The PDK used here is ASAP7 with modified .lib files: the timing, capacitance and power values were changed, while the .lef, .gds and wire RC files are unchanged. All results below are for the modified .lib, and differ from what the original PDK gives.

`src/rtl/dotprod_pkg.sv`:
```
// -----------------------------------------------------------------------------
// dotprod_pkg
// Shared types and constants for the dotprod engine and its loader.
//   DATA_W          element width of the dotprod a*/b* lanes
//   N_ELEM          lanes per vector (fixed by the dotprod port list)
//   RES_W           width of a full dot-product result
//   loader_state_t  loader FSM states
//   elem_t          one lane element
// -----------------------------------------------------------------------------
package dotprod_pkg;

   localparam int DATA_W = 32;
   localparam int N_ELEM = 8;
   localparam int RES_W  = 64;

   typedef enum logic [1:0] {
      LD_FILL   = 2'd0,
      LD_LAUNCH = 2'd1,
      LD_WAIT   = 2'd2
   } loader_state_t;

   typedef logic [DATA_W-1:0] elem_t;

endpackage

```
`src/rtl/dotprod_loader_timer.sv`:
```
// -----------------------------------------------------------------------------
// dotprod_loader_timer
// Counts consecutive cycles the loader spends waiting for the engine and flags
// expiry on the last allowed WAIT cycle, so the loader can abort the vector.
// Ports:
//   clk      in   rising-edge clock
//   rst      in   synchronous active-high reset
//   in_wait  in   loader is in its WAIT state this cycle
//   expire   out  this is WAIT cycle number TIMEOUT_CYCLES (combinational)
// -----------------------------------------------------------------------------
module dotprod_loader_timer #(
   parameter int TIMEOUT_CYCLES = 20
) (
   input  logic clk,
   input  logic rst,
   input  logic in_wait,
   output logic expire
);

   localparam int CW = $clog2(TIMEOUT_CYCLES + 1);

   logic [CW-1:0] cnt_q;
   logic [CW-1:0] cnt_d;

   // The count holds (n-1) during the n-th WAIT cycle and is cleared whenever
   // the loader is elsewhere, so every vector gets a fresh budget.
   always_comb begin
      cnt_d  = '0;
      if (in_wait) begin
         cnt_d = cnt_q + 1'b1;
      end
      expire = in_wait && (cnt_q == CW'(TIMEOUT_CYCLES - 1));
   end

   always_ff @(posedge clk) begin
      if (rst) begin
         cnt_q <= '0;
      end else begin
         cnt_q <= cnt_d;
      end
   end

endmodule

```
`src/rtl/dotprod_loader.sv`:
```
// -----------------------------------------------------------------------------
// dotprod_loader
// Upstream feeder for the dotprod engine. Collects a valid/ready stream of
// (a,b) element pairs into 8 A/B lanes, pulses start for one cycle, then holds
// the lanes stable until the engine's done rises. One vector in flight.
// Optional feature macro: DOTPROD_LOADER_ZEROPAD_EN adds in_last, which ends a
// short vector early and zeroes the unfilled upper lanes.
// Ports:
//   clk, rst            clock and synchronous active-high reset
//   in_valid/in_ready   element-pair handshake
//   in_a, in_b          element pair
//   in_last             last pair of a short vector (ZEROPAD build only)
//   a0..a7, b0..b7      lanes presented to dotprod
//   start               one-cycle launch pulse
//   done                dotprod completion, pulse or level; rising edge used
//   busy                vector launched, awaiting done
//   vec_count           completed vectors, wraps
//   timeout             sticky abort flag, cleared by rst
// -----------------------------------------------------------------------------
module dotprod_loader #(
   parameter int DATA_W         = 32,
   parameter int N_ELEM         = 8,
   parameter int TIMEOUT_CYCLES = 0,
   parameter int CNT_W          = 16
) (
   input  logic              clk,
   input  logic              rst,
   input  logic              in_valid,
   output logic              in_ready,
   input  logic [DATA_W-1:0] in_a,
   input  logic [DATA_W-1:0] in_b,
`ifdef DOTPROD_LOADER_ZEROPAD_EN
   input  logic              in_last,
`endif
   output logic [DATA_W-1:0] a0,
   output logic [DATA_W-1:0] a1,
   output logic [DATA_W-1:0] a2,
   output logic [DATA_W-1:0] a3,
   output logic [DATA_W-1:0] a4,
   output logic [DATA_W-1:0] a5,
   output logic [DATA_W-1:0] a6,
   output logic [DATA_W-1:0] a7,
   output logic [DATA_W-1:0] b0,
   output logic [DATA_W-1:0] b1,
   output logic [DATA_W-1:0] b2,
   output logic [DATA_W-1:0] b3,
   output logic [DATA_W-1:0] b4,
   output logic [DATA_W-1:0] b5,
   output logic [DATA_W-1:0] b6,
   output logic [DATA_W-1:0] b7,
   output logic              start,
   input  logic              done,
   output logic              busy,
   output logic [CNT_W-1:0]  vec_count,
   output logic              timeout
);

   import dotprod_pkg::*;

   localparam int IDX_W = 3;

   loader_state_t     state_q, state_d;
   logic [IDX_W-1:0]  idx_q, idx_d;
   logic [DATA_W-1:0] lane_a_q [N_ELEM];
   logic [DATA_W-1:0] lane_a_d [N_ELEM];
   logic [DATA_W-1:0] lane_b_q [N_ELEM];
   logic [DATA_W-1:0] lane_b_d [N_ELEM];
   logic [CNT_W-1:0]  vec_count_q, vec_count_d;
   logic              timeout_q, timeout_d;
   logic              done_q;

   logic accept;
   logic done_rise;
   logic timer_expire;

   // in_ready is forced low during reset so nothing is consumed on the
   // edge that reset wins anyway.
   assign in_ready  = (state_q == LD_FILL) && !rst;
   assign accept    = in_valid && in_ready;
   assign done_rise = done && !done_q;
   assign start     = (state_q == LD_LAUNCH);
   assign busy      = (state_q == LD_WAIT);
   assign vec_count = vec_count_q;
   assign timeout   = timeout_q;

   assign a0 = lane_a_q[0];
   assign a1 = lane_a_q[1];
   assign a2 = lane_a_q[2];
   assign a3 = lane_a_q[3];
   assign a4 = lane_a_q[4];
   assign a5 = lane_a_q[5];
   assign a6 = lane_a_q[6];
   assign a7 = lane_a_q[7];
   assign b0 = lane_b_q[0];
   assign b1 = lane_b_q[1];
   assign b2 = lane_b_q[2];
   assign b3 = lane_b_q[3];
   assign b4 = lane_b_q[4];
   assign b5 = lane_b_q[5];
   assign b6 = lane_b_q[6];
   assign b7 = lane_b_q[7];

   // With no timeout configured the timer disappears entirely.
   generate
      if (TIMEOUT_CYCLES > 0) begin : g_timer
         dotprod_loader_timer #(
            .TIMEOUT_CYCLES (TIMEOUT_CYCLES)
         ) u_timer (
            .clk     (clk),
            .rst     (rst),
            .in_wait (state_q == LD_WAIT),
            .expire  (timer_expire)
         );
      end else begin : g_no_timer
         assign timer_expire = 1'b0;
      end
   endgenerate

   // Next-state logic. Lanes only change in FILL, which keeps them stable
   // from the launch pulse until the engine reports done. A done edge in the
   // same cycle as timer expiry counts as a normal completion.
   always_comb begin
      state_d     = state_q;
      idx_d       = idx_q;
      lane_a_d    = lane_a_q;
      lane_b_d    = lane_b_q;
      vec_count_d = vec_count_q;
      timeout_d   = timeout_q;
      case (state_q)
         LD_FILL: begin
            if (accept) begin
               lane_a_d[idx_q] = in_a;
               lane_b_d[idx_q] = in_b;
               if (idx_q == IDX_W'(N_ELEM - 1)) begin
                  state_d = LD_LAUNCH;
                  idx_d   = '0;
               end
`ifdef DOTPROD_LOADER_ZEROPAD_EN
               else if (in_last) begin
                  for (int i = 0; i < N_ELEM; i++) begin
                     if (i > int'(idx_q)) begin
                        lane_a_d[i] = '0;
                        lane_b_d[i] = '0;
                     end
                  end
                  state_d = LD_LAUNCH;
                  idx_d   = '0;
               end
`endif
               else begin
                  idx_d = idx_q + 1'b1;
               end
            end
         end
         LD_LAUNCH: begin
            state_d = LD_WAIT;
         end
         LD_WAIT: begin
            if (done_rise) begin
               state_d     = LD_FILL;
               vec_count_d = vec_count_q + 1'b1;
            end else if (timer_expire) begin
               state_d   = LD_FILL;
               timeout_d = 1'b1;
            end
         end
         default: begin
            state_d = LD_FILL;
         end
      endcase
   end

   // State register. done_q tracks done in every state so a level already
   // high when WAIT is entered never looks like a fresh edge.
   always_ff @(posedge clk) begin
      if (rst) begin
         state_q     <= LD_FILL;
         idx_q       <= '0;
         vec_count_q <= '0;
         timeout_q   <= 1'b0;
         done_q      <= 1'b0;
         for (int i = 0; i < N_ELEM; i++) begin
            lane_a_q[i] <= '0;
            lane_b_q[i] <= '0;
         end
      end else begin
         state_q     <= state_d;
         idx_q       <= idx_d;
         vec_count_q <= vec_count_d;
         timeout_q   <= timeout_d;
         done_q      <= done;
         for (int i = 0; i < N_ELEM; i++) begin
            lane_a_q[i] <= lane_a_d[i];
            lane_b_q[i] <= lane_b_d[i];
         end
      end
   end

endmodule
```
`config.mk`:
```
export PLATFORM = asap7
export DESIGN_NAME = dotprod_loader
export DESIGN_NICKNAME = d
export VERILOG_FILES = /design/src/rtl/dotprod_pkg.sv /design/src/rtl/dotprod_loader_timer.sv /design/src/rtl/dotprod_loader.sv
export SDC_FILE = /design/constraint.sdc
export NUM_CORES = 1
export LEC_CHECK = 0
export BUFFER_PORTS_ARGS = -buffer_cell BUFx2_ASAP7_75t_R
export CAP_MARGIN = 10
export CORE_MARGIN = 1
export CORE_UTILIZATION = 55
export CORNER = WC
export CTS_BUF_LIST = BUFx16f_ASAP7_75t_R
export CTS_CLUSTER_SIZE = 20
export DETAILED_ROUTE_END_ITERATION = 16
export GPL_TIMING_DRIVEN = 1
export HOLD_SLACK_MARGIN = 15.0
export PLACE_DENSITY = 0.82
export SYNTH_ARGS = -nofsm -noshare
export SYNTH_HDL_FRONTEND = slang
export SYNTH_SLANG_ARGS = --single-unit
export WC_NLDM_LIB_FILES = /design/modified/asap7sc7p5t_AO_RVT_SS_nldm_211120.lib /design/modified/asap7sc7p5t_INVBUF_RVT_SS_nldm_220122.lib /design/modified/asap7sc7p5t_OA_RVT_SS_nldm_211120.lib /design/modified/asap7sc7p5t_SIMPLE_RVT_SS_nldm_211120.lib /design/modified/asap7sc7p5t_SEQ_RVT_SS_nldm_220123.lib
```
`constraint.sdc`:
```
# times in ps, capacitances in fF
create_clock -name clk -period 738 [get_ports clk]
set_clock_uncertainty 5 [all_clocks]
set_input_delay 36.9 -clock clk [delete_from_list [all_inputs] [get_ports clk]]
set_output_delay 36.9 -clock clk [all_outputs]
set_load 0.5 [all_outputs]
```
`asap7_excerpts/config.mk`:
```
# From asap7/config.mk (excerpt)
# A value set with ?= is a default, which the design's own settings replace.
export DONT_USE_CELLS          = *x1p*_ASAP7* *xp*_ASAP7*
export DONT_USE_CELLS          += SDF* ICG*
export IO_PLACER_H             ?= M4
export IO_PLACER_V             ?= M5
export PLACE_DENSITY ?= 0.60
export MIN_ROUTING_LAYER       ?= M2
export MIN_CLK_ROUTING_LAYER   ?= M4
export MAX_ROUTING_LAYER       ?= M7
```
`asap7_excerpts/tech.lef`:
```
# From asap7/lef/asap7_tech_1x_201209.lef (excerpt)
LAYER M2
  TYPE ROUTING ;
  DIRECTION HORIZONTAL ;
  WIDTH 0.018 ;
  PITCH 0.045 0.036 ;
END M2
LAYER M3
  TYPE ROUTING ;
  DIRECTION VERTICAL ;
  PITCH 0.036 ;
  WIDTH 0.018 ;
END M3
LAYER M4
  TYPE ROUTING ;
  DIRECTION HORIZONTAL ;
  PITCH 0.048 ;
  WIDTH 0.024 ;
END M4
LAYER M5
  TYPE ROUTING ;
  DIRECTION VERTICAL ;
  PITCH 0.048 ;
  WIDTH 0.024 ;
END M5
LAYER M6
  TYPE ROUTING ;
  DIRECTION HORIZONTAL ;
  PITCH 0.064 ;
  WIDTH 0.032 ;
END M6
LAYER M7
  TYPE ROUTING ;
  DIRECTION VERTICAL ;
  PITCH 0.064 ;
  WIDTH 0.032 ;
  TYPE ROUTING ;
  DIRECTION VERTICAL ;
END M7
# From asap7/lef/asap7sc7p5t_28_R_1x_220121a.lef (excerpt)
SITE asap7sc7p5t
  CLASS CORE ;
  SIZE 0.054 BY 0.270 ;
END asap7sc7p5t
```
`asap7_excerpts/setRC.tcl`:
```
# From asap7/setRC.tcl (excerpt)
# Resistance in kohm and capacitance in fF, per um of wire. Final timing uses extracted values instead.
set_layer_rc -layer M2 -resistance 4.62311E-02 -capacitance 1.84542E-01
set_layer_rc -layer M3 -resistance 3.63251E-02 -capacitance 1.53955E-01
set_layer_rc -layer M4 -resistance 2.03083E-02 -capacitance 1.89434E-01
set_layer_rc -layer M5 -resistance 1.93005E-02 -capacitance 1.71593E-01
set_layer_rc -layer M6 -resistance 1.18619E-02 -capacitance 1.76146E-01
set_layer_rc -layer M7 -resistance 1.25311E-02 -capacitance 1.47030E-01
set_wire_rc -signal -resistance 3.23151E-02 -capacitance 1.73323E-01
set_wire_rc -clock -resistance 5.13971E-02 -capacitance 1.44549E-01
```
`asap7_excerpts/modified/cells.lib`:
```
/* Modified .lib (not the original ASAP7 values) */
/* Excerpt of the modified library that the flow read. Cells: for some kinds of gate, the type with
   the most total area after synthesis of run 1. It also covers part of the worst setup path after
   synthesis of run 1. Some of that path's arcs have their delay table, with only the index points
   near the path's slews and loads. Further tables are examples, with their first few index points
   only. Units and nominal conditions, the same in each file, are given once. Everything else is
   left out. */
/* /design/modified/asap7sc7p5t_AO_RVT_SS_nldm_211120.lib (modified) */
library (asap7sc7p5t_AO_RVT_SS_nldm_211120) {
  delay_model : table_lookup;
  capacitive_load_unit (1,ff);
  leakage_power_unit : "1pW";
  time_unit : "1ps";
  voltage_unit : "1V";
  input_threshold_pct_fall : 50;
  input_threshold_pct_rise : 50;
  nom_voltage : 0.63;
  output_threshold_pct_fall : 50;
  output_threshold_pct_rise : 50;
  slew_lower_threshold_pct_fall : 10;
  slew_lower_threshold_pct_rise : 10;
  slew_upper_threshold_pct_fall : 90;
  slew_upper_threshold_pct_rise : 90;
  lu_table_template (delay_template_7x7_x1) {
    variable_1 : input_net_transition;
    variable_2 : total_output_net_capacitance;
  }
  cell (AO21x1_ASAP7_75t_R) {
    area : 0.08748;
    leakage_power () {
      value : 1850.86;
    }
    pin (Y) {
      direction : output;
      function : "(A1 * A2) + (B)";
      timing () {
        related_pin : "A1";
        timing_sense : positive_unate;
        timing_type : combinational;
        cell_rise (delay_template_7x7_x1) {
          index_1 ("5, 10, 20");
          index_2 ("0.72, 1.44, 2.88");
          values ( \
            "21.5868, 26.1803, 34.6433", \
            "22.6914, 27.2877, 35.7495", \
            "24.828, 29.3942, 37.8588" \
          );
        }
      }
    }
    pin (A1) {
      direction : input;
      capacitance : 0.612262;
      rise_capacitance : 0.612262;
      fall_capacitance : 0.603401;
    }
    pin (A2) {
      direction : input;
      capacitance : 0.62862;
      rise_capacitance : 0.628337;
      fall_capacitance : 0.62862;
    }
    pin (B) {
      direction : input;
      capacitance : 0.629678;
      rise_capacitance : 0.625156;
      fall_capacitance : 0.629678;
    }
  }
}
/* /design/modified/asap7sc7p5t_INVBUF_RVT_SS_nldm_220122.lib (modified) */
library (asap7sc7p5t_INVBUF_RVT_SS_nldm_211120) {
  lu_table_template (delay_template_7x7_x1) {
    variable_1 : input_net_transition;
    variable_2 : total_output_net_capacitance;
  }
  power_lut_template (power_template_7x7_x1) {
    variable_1 : input_transition_time;
    variable_2 : total_output_net_capacitance;
  }
  cell (BUFx2_ASAP7_75t_R) {
    area : 0.0729;
    leakage_power () {
      value : 2093.35;
    }
    pin (Y) {
      direction : output;
      function : "A";
      timing () {
        related_pin : "A";
        timing_sense : positive_unate;
        timing_type : combinational;
        cell_rise (delay_template_7x7_x1) {
          index_1 ("40, 80");
          index_2 ("5.76, 11.52");
          values ( \
            "46.507, 63.2525", \
            "55.9276, 72.7913" \
          );
        }
      }
    }
    pin (A) {
      direction : input;
      capacitance : 0.61793;
      rise_capacitance : 0.61793;
      fall_capacitance : 0.617777;
    }
  }
  cell (INVx1_ASAP7_75t_R) {
    area : 0.04374;
    leakage_power () {
      value : 586.941;
    }
    pin (Y) {
      direction : output;
      function : "!A";
      timing () {
        related_pin : "A";
        timing_sense : negative_unate;
        timing_type : combinational;
        cell_rise (delay_template_7x7_x1) {
          index_1 ("5, 10");
          index_2 ("0.72, 1.44, 2.88");
          values ( \
            "13.0162, 19.1565, 31.2811", \
            "15.3342, 21.5169, 33.6553" \
          );
        }
      }
      internal_power () {
        related_pin : "A";
        rise_power (power_template_7x7_x1) {
          index_1 ("5, 10, 20");
          index_2 ("0.72, 1.44");
          values ( \
            "0.13423, 0.136302", \
            "0.130393, 0.133346", \
            "0.125996, 0.128038" \
          );
        }
      }
    }
    pin (A) {
      direction : input;
      capacitance : 0.758183;
      rise_capacitance : 0.758183;
      fall_capacitance : 0.757327;
    }
  }
}
/* /design/modified/asap7sc7p5t_OA_RVT_SS_nldm_211120.lib (modified) */
library (asap7sc7p5t_OA_RVT_SS_nldm_211120) {
  lu_table_template (delay_template_7x7_x1) {
    variable_1 : input_net_transition;
    variable_2 : total_output_net_capacitance;
  }
  power_lut_template (power_template_7x7_x1) {
    variable_1 : input_transition_time;
    variable_2 : total_output_net_capacitance;
  }
  cell (OA211x2_ASAP7_75t_R) {
    area : 0.11664;
    leakage_power () {
      value : 2558.98;
    }
    pin (Y) {
      direction : output;
      function : "(A1 * B * C) + (A2 * B * C)";
      timing () {
        related_pin : "A2";
        timing_sense : positive_unate;
        timing_type : combinational;
        cell_rise (delay_template_7x7_x1) {
          index_1 ("20, 40");
          index_2 ("1.44, 2.88, 5.76");
          values ( \
            "52.3417, 60.4998, 74.2208", \
            "60.2571, 68.3934, 82.1049" \
          );
        }
      }
      internal_power () {
        related_pin : "C";
        when : "(!A1 * A2 * B)";
        rise_power (power_template_7x7_x1) {
          index_1 ("5, 10, 20");
          index_2 ("1.44, 2.88, 5.76");
          values ( \
            "0.165835, 0.17018, 0.176359", \
            "0.165055, 0.169413, 0.17565", \
            "0.163682, 0.168386, 0.174535" \
          );
        }
      }
    }
    pin (A1) {
      direction : input;
      capacitance : 0.556597;
      rise_capacitance : 0.553566;
      fall_capacitance : 0.556597;
    }
    pin (A2) {
      direction : input;
      capacitance : 0.592126;
      rise_capacitance : 0.592126;
      fall_capacitance : 0.591572;
    }
    pin (B) {
      direction : input;
      capacitance : 0.448879;
      rise_capacitance : 0.448879;
      fall_capacitance : 0.44272;
    }
    pin (C) {
      direction : input;
      capacitance : 0.461442;
      rise_capacitance : 0.461442;
      fall_capacitance : 0.452971;
    }
  }
}
/* /design/modified/asap7sc7p5t_SIMPLE_RVT_SS_nldm_211120.lib (modified) */
library (asap7sc7p5t_SIMPLE_RVT_SS_nldm_211120) {
  lu_table_template (delay_template_7x7_x1) {
    variable_1 : input_net_transition;
    variable_2 : total_output_net_capacitance;
  }
  cell (AND2x2_ASAP7_75t_R) {
    area : 0.08748;
    leakage_power () {
      value : 2348.8;
    }
    pin (Y) {
      direction : output;
      function : "(A * B)";
    }
    pin (A) {
      direction : input;
      capacitance : 0.474346;
      rise_capacitance : 0.474346;
      fall_capacitance : 0.463383;
    }
    pin (B) {
      direction : input;
      capacitance : 0.519811;
      rise_capacitance : 0.519281;
      fall_capacitance : 0.519811;
    }
  }
  cell (AND5x2_ASAP7_75t_R) {
    area : 0.2916;
    pin (Y) {
      direction : output;
      function : "(A * B * C * D * E)";
      timing () {
        related_pin : "C";
        timing_sense : positive_unate;
        timing_type : combinational;
        cell_rise (delay_template_7x7_x1) {
          index_1 ("40, 80, 160, 320");
          index_2 ("5.76, 11.52");
          values ( \
            "125.721, 158.579", \
            "137.799, 170.779", \
            "155.884, 189.62", \
            "180.705, 215.176" \
          );
        }
      }
    }
    pin (A) {
      direction : input;
      capacitance : 0.986663;
      rise_capacitance : 0.983924;
      fall_capacitance : 0.986663;
    }
    pin (B) {
      direction : input;
      capacitance : 0.938209;
      rise_capacitance : 0.938209;
      fall_capacitance : 0.905481;
    }
    pin (C) {
      direction : input;
      capacitance : 0.967054;
      rise_capacitance : 0.967054;
      fall_capacitance : 0.933651;
    }
    pin (D) {
      direction : input;
      capacitance : 0.934904;
      rise_capacitance : 0.934904;
      fall_capacitance : 0.89375;
    }
    pin (E) {
      direction : input;
      capacitance : 0.920154;
      rise_capacitance : 0.920154;
      fall_capacitance : 0.880007;
    }
  }
  cell (NAND2x1_ASAP7_75t_R) {
    area : 0.08748;
    leakage_power () {
      value : 591.542;
    }
    pin (Y) {
      direction : output;
      function : "(!A) + (!B)";
      timing () {
        related_pin : "A";
        timing_sense : negative_unate;
        timing_type : combinational;
        cell_rise (delay_template_7x7_x1) {
          index_1 ("5, 10, 20");
          index_2 ("0.72, 1.44, 2.88");
          values ( \
            "21.2856, 28.035, 41.2494", \
            "23.6237, 30.431, 43.7003", \
            "28.6543, 35.4203, 48.69" \
          );
        }
      }
    }
    pin (A) {
      direction : input;
      capacitance : 0.860156;
      rise_capacitance : 0.860156;
      fall_capacitance : 0.829951;
    }
    pin (B) {
      direction : input;
      capacitance : 0.859733;
      rise_capacitance : 0.859647;
      fall_capacitance : 0.859733;
    }
  }
  cell (NOR3x1_ASAP7_75t_R) {
    area : 0.16038;
    leakage_power () {
      value : 1282.82;
    }
    pin (Y) {
      direction : output;
      function : "(!A * !B * !C)";
      timing () {
        related_pin : "A";
        timing_sense : negative_unate;
        timing_type : combinational;
        cell_rise (delay_template_7x7_x1) {
          index_1 ("5, 10, 20");
          index_2 ("0.72, 1.44");
          values ( \
            "18.621, 25.0735", \
            "20.0491, 26.5715", \
            "23.5339, 29.8754" \
          );
        }
      }
    }
    pin (A) {
      direction : input;
      capacitance : 1.32322;
      rise_capacitance : 1.32322;
      fall_capacitance : 1.31819;
    }
    pin (B) {
      direction : input;
      capacitance : 1.28266;
      rise_capacitance : 1.24421;
      fall_capacitance : 1.28266;
    }
    pin (C) {
      direction : input;
      capacitance : 1.23438;
      rise_capacitance : 1.1884;
      fall_capacitance : 1.23438;
    }
  }
  cell (OR4x1_ASAP7_75t_R) {
    area : 0.10206;
    leakage_power () {
      value : 1260.2;
    }
    pin (Y) {
      direction : output;
      function : "(A) + (B) + (C) + (D)";
      timing () {
        related_pin : "A";
        timing_sense : positive_unate;
        timing_type : combinational;
        cell_rise (delay_template_7x7_x1) {
          index_1 ("5, 10, 20");
          index_2 ("0.72, 1.44, 2.88");
          values ( \
            "19.7199, 24.7117, 34.2751", \
            "21.6369, 26.6297, 36.2451", \
            "25.2538, 30.257, 39.7612" \
          );
        }
      }
    }
    pin (A) {
      direction : input;
      capacitance : 0.698025;
      rise_capacitance : 0.698025;
      fall_capacitance : 0.694474;
    }
    pin (B) {
      direction : input;
      capacitance : 0.642449;
      rise_capacitance : 0.634386;
      fall_capacitance : 0.642449;
    }
    pin (C) {
      direction : input;
      capacitance : 0.637375;
      rise_capacitance : 0.627413;
      fall_capacitance : 0.637375;
    }
    pin (D) {
      direction : input;
      capacitance : 0.661432;
      rise_capacitance : 0.649267;
      fall_capacitance : 0.661432;
    }
  }
  cell (TIELOx1_ASAP7_75t_R) {
    area : 0.04374;
    leakage_power () {
      value : 1.80545;
    }
    pin (L) {
      direction : output;
      function : "0";
    }
  }
  cell (XNOR2x2_ASAP7_75t_R) {
    area : 0.16038;
    leakage_power () {
      value : 2623.97;
    }
    pin (Y) {
      direction : output;
      function : "(A * B) + (!A * !B)";
      timing () {
        related_pin : "A";
        timing_sense : positive_unate;
        timing_type : combinational;
        when : "B";
        cell_rise (delay_template_7x7_x1) {
          index_1 ("5, 10, 20");
          index_2 ("1.44, 2.88");
          values ( \
            "29.3256, 34.7376", \
            "30.5426, 35.9566", \
            "32.9413, 38.3453" \
          );
        }
      }
    }
    pin (A) {
      direction : input;
      capacitance : 0.893169;
      rise_capacitance : 0.892363;
      fall_capacitance : 0.893169;
    }
    pin (B) {
      direction : input;
      capacitance : 0.850203;
      rise_capacitance : 0.850203;
      fall_capacitance : 0.765912;
    }
  }
}
/* /design/modified/asap7sc7p5t_SEQ_RVT_SS_nldm_220123.lib (modified) */
library (asap7sc7p5t_SEQ_RVT_SS_nldm_220123) {
  lu_table_template (delay_template_7x7) {
    variable_1 : input_net_transition;
    variable_2 : total_output_net_capacitance;
  }
  power_lut_template (passive_power_template_7x1) {
    variable_1 : input_transition_time;
  }
  cell (DFFHQNx1_ASAP7_75t_R) {
    area : 0.2916;
    leakage_power () {
      value : 3274.17;
    }
    pin (QN) {
      direction : output;
      function : "IQN";
      timing () {
        related_pin : "CLK";
        timing_sense : non_unate;
        timing_type : rising_edge;
        cell_rise (delay_template_7x7) {
          index_1 ("5, 10, 20");
          index_2 ("5.76, 11.52");
          values ( \
            "154.221, 207.42", \
            "156.747, 209.95", \
            "161.897, 215.089" \
          );
        }
      }
    }
    pin (CLK) {
      direction : input;
      capacitance : 0.56723;
      rise_capacitance : 0.56714;
      fall_capacitance : 0.56723;
      internal_power () {
        when : "(!D * !QN)";
        fall_power (passive_power_template_7x1) {
          index_1 ("5, 10");
          values ( \
            "0.410685, 0.408771" \
          );
        }
      }
    }
    pin (D) {
      direction : input;
      capacitance : 0.666402;
      rise_capacitance : 0.666402;
      fall_capacitance : 0.658694;
    }
    ff (IQN,IQNN) {
      clocked_on : "CLK";
      next_state : "!D";
    }
  }
}
```
(results with the modified .lib)
* After elaboration in Yosys (flattened, before gate mapping)
Index checks and enable logic that the tools add are counted.
** Operators by class
- Add/sub/neg operators :: 2
- Order comparisons :: 2
- Equal/unequal tests :: 6
- Multiplexer cells :: 9
- Bitwise gates (word level) :: 1
- Reduce and logical (&&, ||, !) cells :: 10
** Operators with widths (number)
- 256-bit bitwise mux :: 2
- 32-bit demux with 3-bit select :: 1
- 32-bit 2-to-1 mux :: 1
- 16-bit by 1-bit adder with 16-bit output, second input constant :: 1
- 2-bit 2-to-1 mux :: 3
- 2-bit one-hot mux with 3 select lines :: 1
- 4-bit greater-or-equal comparator, second input constant :: 1
- 1-bit logical AND :: 4
- 4-bit by 1-bit < comparator with 1-bit output, second input constant :: 1
- 2-bit by 1-bit != test with 1-bit output, second input constant :: 2
- 3-bit NOT with 4-bit output :: 1
- 2-bit AND reduction :: 2
- 3-bit by 1-bit adder with 3-bit output, second input constant :: 1
- 3-bit equality test, second input constant :: 1
- 3-bit 2-to-1 mux :: 1
- 3-bit AND reduction :: 1
- 2-bit by 1-bit equality test with 1-bit output, second input constant :: 1
- 2-bit equality test, second input constant :: 1
- 1-bit zero test :: 2
- 2-bit zero test :: 1
- 2-bit != test, second input constant :: 1
** Storage, ports and cells
- Register bits :: 534
- Input port bits :: 68
- Output and inout port bits :: 532
- Word-level logic and storage cells :: 50

* Depth between registers and ports, before layout
Gate-level depths: netlist of run 1.
- Word-level depth :: 6
- Depth in mapped cells :: 7
- Depth with buffers taken out :: 4

* Least setup slack after synthesis of run 1
OpenSTA, ideal clock, no wires.
- Kind :: register -> register
- From :: reg state_q[0]
- To :: reg lane_a_q, in the netlist a3[10]
- Library setup time :: 42.0 ps
- Arrival :: 526.3 ps
- Required time :: 691.0 ps
- Path slack :: 164.7 ps
- Cell stages (with the launch flop) :: 6
- Path buffers :: 2
- Clock period less this slack :: 573.3 ps
- Cell sequence :: DFFHQNx1 -> AND5x2 -> AND3x1 -> BUFx2 -> BUFx3 -> OA211x2
** Between the ends
- Word-level cells in the longest chain between the ends :: 4
** RTL lines
- start, declared :: line dotprod_loader.sv:62 : loader_state_t state_q, state_d;
- start signal, assigned :: line dotprod_loader.sv:187 : state_q <= state_d;
- 2-bit zero test (*) :: line dotprod_loader.sv:78, dotprod_loader.sv:129
- 1-bit logical AND :: line dotprod_loader.sv:78 : assign in_ready = (state_q == LD_FILL) && !rst;
- 1-bit logical AND :: line dotprod_loader.sv:79 : assign accept = in_valid && in_ready;
- 2-bit AND reduction (no line) (*)
- end signal, assigned by index :: line dotprod_loader.sv:193 : lane_a_q[i] <= lane_a_d[i];
- end, declared :: line dotprod_loader.sv:64 : logic [DATA_W-1:0] lane_a_q [N_ELEM];
Every way passes the cells marked *; elsewhere a longest branch is shown, timed or not.
A chain may end at the register's enable or synchronous reset.

* Worst setup path after layout of run 1
- From :: reg idx_q[1]
- To :: reg lane_a_q, in the netlist a0[9]
** Between the ends
- Word-level cells in the longest chain between the ends :: 6
** RTL lines
- start, declared :: line dotprod_loader.sv:63 : logic [IDX_W-1:0] idx_q, idx_d;
- start signal, assigned :: line dotprod_loader.sv:188 : idx_q <= idx_d;
- 3-bit NOT with 4-bit output (implied by the code) (*) :: line dotprod_loader.sv:132 : lane_a_d[idx_q] = in_a;
- 4-bit greater-or-equal comparator (implied by the code) / 4-bit by 1-bit < comparator with 1-bit output (equally long branches) :: line dotprod_loader.sv:132
- 1-bit logical AND (implied by the code) :: line dotprod_loader.sv:132
- 32-bit 2-to-1 mux (implied by the code) :: line dotprod_loader.sv:132
- 32-bit demux with 3-bit select (*) :: line dotprod_loader.sv:132
- 256-bit bitwise mux (*) :: line dotprod_loader.sv:132
Marked as above.

* Cells and area after synthesis of run 1, for the excerpt's cell types
** Cells by type
- DFFHQNx1 :: number 534, total area 155.714 sq um
- OA211x2 :: number 512, total area 59.720 sq um
- INVx1 :: number 535, total area 23.401 sq um
- AO21x1 :: number 259, total area 22.657 sq um
- BUFx2 :: number 216, total area 15.746 sq um
- OR4x1 :: number 134, total area 13.676 sq um
- NAND2x1 :: number 72, total area 6.299 sq um
- AND2x2 :: number 12, total area 1.050 sq um
- XNOR2x2 :: number 5, total area 0.802 sq um
- AND5x2 :: number 2, total area 0.583 sq um
- NOR3x1 :: number 2, total area 0.321 sq um
- TIELOx1 :: number 1, total area 0.044 sq um
- types not in the excerpt (18) :: number 140, total area 13.647 sq um
- all cells :: number 2424, total area 313.660 sq um

* Cell delays on the worst setup path before layout of run 1
OpenSTA, ideal clock, no wires.
** Launch
- Kind :: register -> register
- Launch clock arrival :: 0.0 ps
** Arcs
- DFFHQNx1 :: arc CLK->QN, edge in and out rise->rise, slew at the input 0.0 ps, fanout 8, load capacitance 6.08 fF, arc delay 154.7 ps
- AND5x2 :: arc C->Y, edge in and out rise->rise, slew at the input 142.1 ps, fanout 7, load capacitance 4.66 fF, arc delay 145.4 ps
- AND3x1 :: arc C->Y, edge in and out rise->rise, slew at the input 79.3 ps, fanout 2, load capacitance 1.24 fF, arc delay 82.0 ps
- BUFx2 :: arc A->Y, edge in and out rise->rise, slew at the input 45.2 ps, fanout 10, load capacitance 6.55 fF, arc delay 50.0 ps
- BUFx3 :: arc A->Y, edge in and out rise->rise, slew at the input 46.9 ps, fanout 10, load capacitance 5.92 fF, arc delay 41.7 ps
- OA211x2 :: arc A2->Y, edge in and out rise->rise, slew at the input 31.3 ps, fanout 1, load capacitance 0.67 fF, arc delay 52.4 ps
** End of the path
- Arrival :: 526.3 ps
- Required time :: 691.0 ps
- Path slack :: 164.7 ps

(results with the modified .lib)
==> results of run 1 <==
==> metal layers <==
metal | global-route usage [%] | share of wire [%] | vias up | wire length [microns]
M4 | 8.45 | 18 | 416 | 1630
M1 | - | - | 9258 | -
M5 | 3.57 | 3.9 | 8 | 352
M7 | 0 | 0.022 | - | 2
M3 | 30.0 | 46 | 2589 | 4130
M6 | 0 | 0.011 | 2 | 1
M2 | 33.4 | 32 | 13833 | 2890
==> cells by family (layout without fill, tap and decap cells) <==
family	after synthesis	in the layout	synth area share (%)
and+or+nand+nor	326	326	10.0
DFF	534	534	49.6
xor gates and xnor gates	5	5	0.256
buffers and inverters	773	1311	13.2
AOI/OAI and AO/OA	785	785	26.8
other	1	1	0.0139
==> worst max-delay path: cells and delay by family, from the launching register on <==
| kind | cells | cell delay [ps] |
|---|---|---|
| simple gates | 3 | 187 |
| flops | 1 | 135 |
| compound gates | 1 | 60 |
| buf+inv | 3 | 233 |
==> layout make-up <==
class                      instances  area (sq um)
clock buffer                      31          9.94
clock inverter                    13         0.598
fill                            2771           199
inverter                         537          23.6
multi-input combinational       1116           116
sequential                       534           156
tap                              176          5.13
tie                                1        0.0437
timing repair buffer             730          55.4
==> worst max-delay path by stage <==
stage,from,to,slack (ps),cells past startpoint
3_5_place_dp,idx_q[1],a0[9],46,6
6_report,idx_q[1],a0[9],27,7
3_3_place_gp,idx_q[1],a0[8],75,6
4_1_cts,idx_q[1],a0[9],32,6
5_1_grt,idx_q[1],a0[9],7,7
2_1_floorplan,state_q[0],a3[10],165,5
==> sequential cells by signal, summed over array words and instances, names as in the netlist <==
name	flops
b3	32
idx_q	3
a7	32
a3	32
a1	32
a5	32
b6	32
b5	32
state_q	2
b0	32
vec_count	16
b7	32
b4	32
a4	32
b1	32
a2	32
a6	32
a0	32
b2	32
done_q	1
==> cells in the final DEF, fill, tap and decap left out, types with 12 or more instances in the layout <==
master | Yosys | final
AND2x2_ASAP7_75t_R | 12 | 12
AO21x1_ASAP7_75t_R | 259 | 259
BUFx16f_ASAP7_75t_R | 0 | 31
BUFx2_ASAP7_75t_R | 216 | 703
DFFHQNx1_ASAP7_75t_R | 534 | 532
INVx1_ASAP7_75t_R | 535 | 545
NAND2x1_ASAP7_75t_R | 72 | 72
OA211x2_ASAP7_75t_R | 512 | 512
OR3x1_ASAP7_75t_R | 71 | 71
OR4x1_ASAP7_75t_R | 134 | 134
==> metrics by stage <==
stage | std cells | worst slack (ps) | util (%)
6_report | 3138 | 27.3 | 64.9
5_1_grt | 3138 | 7.14 | 64.9
4_1_cts | 3132 | 31.8 | 64.6
3_5_place_dp | 3003 | 45.7 | 61.6
3_3_place_gp | 3003 | 75.4 | 61.6
2_1_floorplan | 2424 | 165 | -
==> power by group <==
group	switching (mW)	internal, mW	leakage (nW)
combinational	0.0566	0.0483	4150
sequential	0.00638	0.629	1410
clock	0.267	0.305	248
==> reports/results.md, run 1 <==
• outcome: finished, violations left
• failing checks: max-slew violations
• synthesis-stage register bit count: 534
• Hold Path End: idx_q[0]
• first-pass GRT wire length: 13200 microns
• max frequency: 1410 MHz
• total routed wirelength: 9010 microns
• root cell of the clock tree: BUFx16f_ASAP7_75t_R
• core box area: 566 sq um
• GRT overflow: 0
• post-cts hold buffer count: 85
• dominant cell type by count on the critical path: NAND2x1_ASAP7_75t_R
• FF-to-FF End: a0[9]
• number of global-route vias before repair: 22885
• share of the clock period used by the worst path after layout: 96.3%
• total track usage: 15.4%
• clock sink total: 534
• Data arrival, critical path: 777 ps
• depth of the worst register-to-register path: 7
• remaining design rule violation count: 0
• pwr dens: 3590 nW/um^2
• worst-case clock buffer depth: 3
• minimum period implied by the final worst setup slack: 711 ps
• flop2flop setup slack: 27 ps
• final-stage net count: 3018
• share of async-settable or async-resettable flops after synthesis: 0%
• type of origin of the critical path: register
• Distinct cells, synth: 30
• crit path cell chain: BUFx5 > NAND2x1 > OR5x1 > BUFx6f > BUFx24 > NAND2x1 > OA211x2
• critical path's largest stage delay: 135 ps
• Yosys top cell area share: 49.6%
• number of DRC violations after detailed-routing iteration 0: 815
• final cell area excluding filler cells: 367 sq um
• number of ports placed on the die boundary: 600
• WL/cell: 2.87 microns
• max capacitance violation total: 0
• total power: 1.32 mW
• transition at the pin with the smallest max-transition slack: 345 ps
• net count of the mapped netlist: 2492
• total count of max-transition violations in the final report: 27
• final count of negative-setup-slack endpoints: 0
• Worst slew margin: -7.91%
• ys flop type: DFFHQNx1_ASAP7_75t_R
• cell type contributing the most total cell area after synthesis: DFFHQNx1_ASAP7_75t_R
• maximum VDD drop: 0.00231 V
• path type of the worst min-delay path: in -> reg
• die outline area: 670 sq um
• share of cells above drive strength 1: 44.3%
• final worst hold slack: 18.6 ps
• setup TNS: 0 ps
• static leakage: 5810 nW
• setup repair bufs after CTS: 0
• Hold Path Depth: 4
• clock latency of the later-clocked register in the worst-skew pair: 108 ps
• H-tree depth: 1
• clock buffer count from CTS: 30
• Initial Utilization: 55.4%
• kind of end point of the critical path: register
• worst r2r src: idx_q[1]
• worst hold path startpoint: in_valid
• Mapped Cells: 2424
• RSZ-0062 raised after global routing: no
• IO Port Bufs: 598
• via count: 26106
• yosys synthesis warning count: 1
• top cells by area in the synthesized netlist: DFFHQNx1_ASAP7_75t_R 50%, OA211x2_ASAP7_75t_R 19%, INVx1_ASAP7_75t_R 7.5%, AO21x1_ASAP7_75t_R 7.2%, BUFx2_ASAP7_75t_R 5.0%
• Area growth syn-to-layout: 17.0%
• DP Area: 349 sq um
• Seq/Total Area, Yosys: 49.6%
• highest fanout seen on the critical path: 96
• Synth Area per Inst: 0.129 sq um
• Worst path slowest cell: DFFHQNx3_ASAP7_75t_R
• Resize count post-CTS: 0
• leading post-synthesis cells by instance count: 535 x INVx1_ASAP7_75t_R, 534 x DFFHQNx1_ASAP7_75t_R, 512 x OA211x2_ASAP7_75t_R, 259 x AO21x1_ASAP7_75t_R, 216 x BUFx2_ASAP7_75t_R
• estimated wirelength of the detail-placed design: 5990 microns
• Synth Cell Area: 314 sq um
• drt via density: 8.32
• width of the chip: 25.9 microns
• antenna diode instance count: 0
• height of the chip: 25.9 microns
• number of nets with antenna violations after routing: 0
• type of the setup path with the least slack: reg -> reg
• most common cell in the synthesized netlist: INVx1_ASAP7_75t_R
• TritonCTS clock tree: built
• Fin. Hold Viols: 0
• length of the first detailed-routing pass in iterations: 6
• largest net degree at the start of global routing: 224
• last weighted congestion value of the routability-driven placer: 0.609
• required time at the endpoint of the critical path: 804 ps
• cell row count: 88
• Worst-path clk slew: 24 ps
(Power assumes the default switching activity.)
==> run 2, diff against run 1 <==
CORE_UTILIZATION = 50   (was 55)
PLACE_DENSITY = 0.76   (was 0.82)
(results with the modified .lib)
==> run 2 against run 1 <==
The run still ends with max-slew violations unresolved; worst setup slack gained 53 ps; maximum frequency grew 8.1%; sequential share of layout area shrank 0.14 points; global-route usage shrank 0.77 points; clock-buffer cell count is the same; first-iteration DRC count grew 12%; die area grew 9.2%; clock power is essentially flat; critical endpoint is now b6[2]; largest cell class unchanged.
==> reports/results.md, run 2 (synthesized netlist as in run 1, its figures left out) <==
• outcome: finished, violations left
• failing checks: max-slew violations
• clock latency of the later-clocked register in the worst-skew pair: 108 ps
• clock buffer count from CTS: 30
• TritonCTS clock tree: built
• type of the setup path with the least slack: reg -> reg
• length of the first detailed-routing pass in iterations: 4
• GRT overflow: 0
• Area growth syn-to-layout: 17.4%
• final critical-path setup slack: 80.4 ps
• height of the chip: 27.0 microns
• H-tree depth: 1
• path type of the worst min-delay path: in -> reg
• Fin. Hold Viols: 0
• DP Area: 349 sq um
• drt via density: 8.20
• max capacitance violation total: 0
• setup repair bufs after CTS: 0
• last weighted congestion value of the routability-driven placer: 0.586
• type of origin of the critical path: register
• total power: 1.32 mW
• most common cell after layout, fill and taps aside: BUFx2_ASAP7_75t_R
• share of the clock period used by the worst path after layout: 89.1%
• final cell area excluding filler cells: 368 sq um
• WL/cell: 2.94 microns
• share of cells above drive strength 1: 44.7%
• width of the chip: 27.0 microns
• largest net degree at the start of global routing: 230
• transition at the pin with the smallest max-transition slack: 416 ps
• highest fanout seen on the critical path: 58
• minimum period implied by the final worst setup slack: 658 ps
• root cell of the clock tree: BUFx16f_ASAP7_75t_R
• static leakage: 5820 nW
• number of DRC violations after detailed-routing iteration 0: 911
• max frequency: 1520 MHz
• total routed wirelength: 9310 microns
• number of nets with antenna violations after routing: 0
• IO Port Bufs: 598
• maximum VDD drop: 0.00221 V
• total track usage: 14.6%
• Worst slew margin: -30.1%
• Data arrival, critical path: 720 ps
• Post-Place Setup Slack: 105 ps
• die outline area: 731 sq um
• estimated wirelength of the detail-placed design: 6080 microns
• antenna diode instance count: 0
• number of ports placed on the die boundary: 600
• pwr dens: 3590 nW/um^2
• setup TNS: 0 ps
• final-stage net count: 3039
• required time at the endpoint of the critical path: 800 ps
• first-pass GRT wire length: 13500 microns
• RSZ-0062 raised after global routing: no
• final count of negative-setup-slack endpoints: 0
• via count: 25970
• clock sink total: 534
• total count of max-transition violations in the final report: 81
• remaining design rule violation count: 0
• most used cells in the layout excluding fill and tap cells: 728 x BUFx2_ASAP7_75t_R, 546 x INVx1_ASAP7_75t_R, 532 x DFFHQNx1_ASAP7_75t_R
• worst-case clock buffer depth: 3
• number of global-route vias before repair: 23049
• Initial Utilization: 50.5%
• core box area: 621 sq um
• Worst-path clk slew: 23 ps
• cell row count: 92
• kind of end point of the critical path: register
==> run 2: cell count changes in the layout (fill, tap and decap cells not counted) <==
cell and delta:
BUFx6f_ASAP7_75t_R +1, BUFx24_ASAP7_75t_R -2, BUFx5_ASAP7_75t_R +1, INVx2_ASAP7_75t_R +1, INVx1_ASAP7_75t_R +1, BUFx3_ASAP7_75t_R -4, BUFx2_ASAP7_75t_R +25
==> run 2: worst max-delay path: stages (launching register included) <==
cell	delay [ps]
DFFHQNx1_ASAP7_75t_R	138
AND2x2_ASAP7_75t_R	82
AND5x2_ASAP7_75t_R	120
AND2x4_ASAP7_75t_R	82
BUFx6f_ASAP7_75t_R	68
OA211x2_ASAP7_75t_R	89
==> run 2: routing by layer <==
layer / GRT usage, % / vias up / wire [microns]
M1: - / 9302 / -
M2: 32.1 / 13821 / 3020
M3: 29.0 / 2448 / 4370
M4: 7.03 / 395 / 1540
M5: 3.17 / 4 / 379
M6: 0.0509 / 0 / 3
M7: 0.0229 / - / 0
==> run 2: final cells by class <==
cell class | instances | area [sq um]
flip-flops and latches | 534 | 156
clock buffers | 31 | 9.94
inverters | 537 | 23.6
fillers | 3012 | 253
well taps | 184 | 5.37
repair buffers | 751 | 56.2
clock inverters | 15 | 0.700
multi-input cells | 1116 | 116
tie cells | 1 | 0.0437
==> run 2: what timing repair did <==
item	CTS	global route
resized for setup	0	0
hold endpoints to repair	328	0
hold buffers	109	0
==> run 2: final timing paths <==
| path | from | to | slack (ps) | cells after the start |
|---|---|---|---|---|
| min reg2reg | vec_count[10] | vec_count[10] | 129 | 1 |
| max | idx_q[0] | b6[2] | 80 | 5 |
| min | in_a[0] | a1[0] | 18 | 3 |
| max reg2reg | idx_q[0] | b6[2] | 80 | 5 |
==> run 2: metrics by stage <==
step / util [%] / std cells / hold WS (ps)
6_report: 59.3 / 3169 / 17.8
5_1_grt: 59.3 / 3169 / 15.5
4_1_cts: 59.2 / 3168 / 15.2
3_5_place_dp: 56.2 / 3013 / 88.0
3_3_place_gp: 56.2 / 3013 / 85.6
2_1_floorplan: - / 2424 / 52.4
==> run 2: where the power goes <==
part           total, mW  switching, mW  internal (mW)
Sequential         0.636        0.00608          0.629
Combinational      0.110         0.0579         0.0481
Clock              0.575          0.269          0.305
Total               1.32          0.333          0.982
==> run 3, diff against run 2 <==
ABC_AREA = 1   (was not set)
SLEW_MARGIN = 15   (was not set)
(results with the modified .lib)
==> run 3 against run 2 <==
The flow now finishes without violations; clock power decreased by 1%; worst setup slack improved by 8.4 ps; utilization increased by 1.7 points; highest routed layer is now M7; largest cell class unchanged; via count increased by 0.45%; largest power group unchanged; combinational power increased by 38%; critical path depth increased by 3.
==> reports/results.md, run 3 <==
• depth of the worst register-to-register path: 8
• Worst slew margin: 16.2%
• core box area: 661 sq um
• type of origin of the critical path: register
• H-tree depth: 1
• Mapped Cells: 2606
• pwr dens: 3360 nW/um^2
• cell type contributing the most total cell area after synthesis: DFFHQNx1_ASAP7_75t_R
• minimum period implied by the final worst setup slack: 649 ps
• WL/cell: 2.58 microns
• Hold Path End: a5[28]
• Fin. Hold Viols: 0
• maximum VDD drop: 0.00242 V
• clock latency of the later-clocked register in the worst-skew pair: 111 ps
• Buf/Inv on CP: 3
• IO Port Bufs: 598
• dominant cell type by count on the critical path: BUFx2_ASAP7_75t_R
• crit path cell chain: AND3x1 > AND2x4 > NAND2x1 > BUFx6f > BUFx2 > OAI21x1 > BUFx2 > AOI21x1
• yosys synthesis warning count: 1
• share of the clock period used by the worst path after layout: 88.0%
• GRT overflow: 0
• post-cts hold buffer count: 232
• most common cell after layout, fill and taps aside: BUFx2_ASAP7_75t_R
• total routed wirelength: 9190 microns
• last weighted congestion value of the routability-driven placer: 0.592
• total count of max-transition violations in the final report: 0
• flop2flop setup slack: 89 ps
• share of async-settable or async-resettable flops after synthesis: 0%
• worst-case clock buffer depth: 3
• transition at the pin with the smallest max-transition slack: 268 ps
• top cells by area in the synthesized netlist: DFFHQNx1_ASAP7_75t_R 47%, AOI21x1_ASAP7_75t_R 18%, OAI21x1_ASAP7_75t_R 9.0%, INVx1_ASAP7_75t_R 8.0%, AO21x1_ASAP7_75t_R 7.2%
• final-stage net count: 3393
• number of global-route vias before repair: 23984
• largest net degree at the start of global routing: 132
• total track usage: 13.8%
• most common cell in the synthesized netlist: INVx1_ASAP7_75t_R
• Area growth syn-to-layout: 21.0%
• max frequency: 1540 MHz
• Synth Area per Inst: 0.128 sq um
• height of the chip: 27.8 microns
• number of DRC violations after detailed-routing iteration 0: 447
• CP top delay family: simple AND/OR/NAND/NOR gates
• FF-to-FF End: a3[11]
• DR WL M3: 4230 microns
• number of fill cells: 3207
• remaining design rule violation count: 0
• RSZ-0062 raised after global routing: no
• critical path's largest stage delay: 143 ps
• most used cells in the layout excluding fill and tap cells: 839 x BUFx2_ASAP7_75t_R, 605 x INVx1_ASAP7_75t_R, 534 x DFFHQNx1_ASAP7_75t_R
• M4 wirelength from detailed routing: 1210 microns
• final cell area excluding filler cells: 403 sq um
• via count: 26087
• synthesis-stage register bit count: 534
• worst hold path startpoint: in_a[28]
• length of the first detailed-routing pass in iterations: 5
• final count of negative-setup-slack endpoints: 0
• clock buffer count from CTS: 30
• setup TNS: 0 ps
• Post-Place Setup Slack: 106 ps
• Yosys top cell area share: 46.8%
• clock sink total: 534
• Seq/Total Area, Yosys: 46.8%
• setup repair bufs after CTS: 0
• sequential standard cell area: 156 sq um
• antenna diode instance count: 0
• root cell of the clock tree: BUFx16f_ASAP7_75t_R
• static leakage: 6220 nW
• net count of the mapped netlist: 2674
• DP Area: 373 sq um
• Hold Path Depth: 5
• Synth Cell Area: 333 sq um
• Initial Utilization: 50.4%
• M2 layer wirelength in the final routing: 3300 microns
• estimated wirelength of the detail-placed design: 6580 microns
• TritonCTS clock tree: built
• first-pass GRT wire length: 13500 microns
• path type of the worst min-delay path: in -> reg
• highest fanout seen on the critical path: 20
• required time at the endpoint of the critical path: 804 ps
• leading post-synthesis cells by instance count: 608 x INVx1_ASAP7_75t_R, 534 x DFFHQNx1_ASAP7_75t_R, 521 x AOI21x1_ASAP7_75t_R, 273 x AO21x1_ASAP7_75t_R, 258 x OAI21x1_ASAP7_75t_R
• number of nets with antenna violations after routing: 0
• cell row count: 95
• Worst-path clk slew: 25 ps
• drt via density: 7.32
• die outline area: 773 sq um
• outcome: completed
• ys flop type: DFFHQNx1_ASAP7_75t_R
• final critical-path setup slack: 88.7 ps
• area of the multi-input gates: 134 sq um
• Data arrival, critical path: 716 ps
• Worst path slowest cell: DFFHQNx1_ASAP7_75t_R
• Distinct cells, synth: 28
• type of the setup path with the least slack: reg -> reg
• Resize count post-CTS: 0
• number of ports placed on the die boundary: 600
• worst r2r src: state_q[1]
• width of the chip: 27.8 microns
• kind of end point of the critical path: register
• max capacitance violation total: 0
• share of cells above drive strength 1: 28.4%
run 3: changes by cell type in the layout (fill, tap and decap cells not counted), moves of 8 or more:
| cell | delta |
|---|---|
| AOI21x1_ASAP7_75t_R | +520 |
| AND2x2_ASAP7_75t_R | -10 |
| BUFx3_ASAP7_75t_R | +10 |
| OR3x1_ASAP7_75t_R | +62 |
| OR5x1_ASAP7_75t_R | -8 |
| OA211x2_ASAP7_75t_R | -512 |
| BUFx2_ASAP7_75t_R | +111 |
| OAI21x1_ASAP7_75t_R | +252 |
| AO21x1_ASAP7_75t_R | +14 |
| INVx1_ASAP7_75t_R | +59 |
| OR4x1_ASAP7_75t_R | -129 |
| NAND2x1_ASAP7_75t_R | -58 |
| NOR2x1_ASAP7_75t_R | +19 |
run 3: worst min-delay path, cell delays in order:
cell	delay, ps
BUFx2_ASAP7_75t_R	21
BUFx2_ASAP7_75t_R	28
INVx1_ASAP7_75t_R	28
OR3x1_ASAP7_75t_R	34
AOI21x1_ASAP7_75t_R	13
run 3: final cells by class:
type | instances | area share [%]
flip-flops and latches | 534 | 38.6
repair buffers | 886 | 17.1
multi-input cells | 1259 | 33.3
clock inverters | 3 | 0.0398
inverters | 613 | 6.78
clock buffers | 31 | 2.47
tie cells | 1 | 0.0109
well taps | 238 | 1.72
run 3: worst max path at each step:
| stage | startpoint | endpoint | slack, ps | cells past startpoint |
|---|---|---|---|---|
| 6_report | state_q[1] | a3[11] | 89 | 8 |
| 5_1_grt | state_q[1] | a3[8] | 63 | 8 |
| 4_1_cts | state_q[1] | a3[8] | 102 | 8 |
| 3_5_place_dp | rst | b7[8] | 106 | 8 |
| 3_3_place_gp | rst | a3[10] | 111 | 9 |
| 2_1_floorplan | state_q[0] | vec_count[8] | 167 | 8 |
run 3: power by group:
part / total (mW) / internal, mW / leakage (nW) / switching, mW
clock network: 0.567 / 0.302 / 245 / 0.265
logic: 0.152 / 0.0594 / 4560 / 0.0882
registers: 0.633 / 0.627 / 1410 / 0.00446
run 3: metrics by stage:
step,utilization [%],hold WS [ps],total power [mW],instances
6_report,61.0,20.2,1.35,3565
5_1_grt,61.0,19.1,1.38,3565
4_1_cts,60.6,15.2,1.35,3556
2_1_floorplan,-,41.3,0.739,2606
3_3_place_gp,56.5,83.3,0.777,3290
3_5_place_dp,56.5,83.8,0.779,3290
run 3: cells by family (layout without fill, tap and decap cells):
logic type / after synthesis / after routing / synth area share, %
AO/OA/AOI/OAI: 1063 / 1063 / 34.9
buffers and inverters: 812 / 1533 / 12.9
flip-flops: 534 / 534 / 46.8
AND/OR/NAND/NOR: 196 / 196 / 5.33
other: 1 / 1 / 0.0131
run 3: routing by layer:
metal	share of wire (%)	track usage, %	up-vias
M1	-	-	9669
M2	36	32.4	14005
M3	46	27.3	1935
M4	13	4.30	474
M5	4.7	3.33	2
M6	0	0	2
M7	0.054	0.0799	-
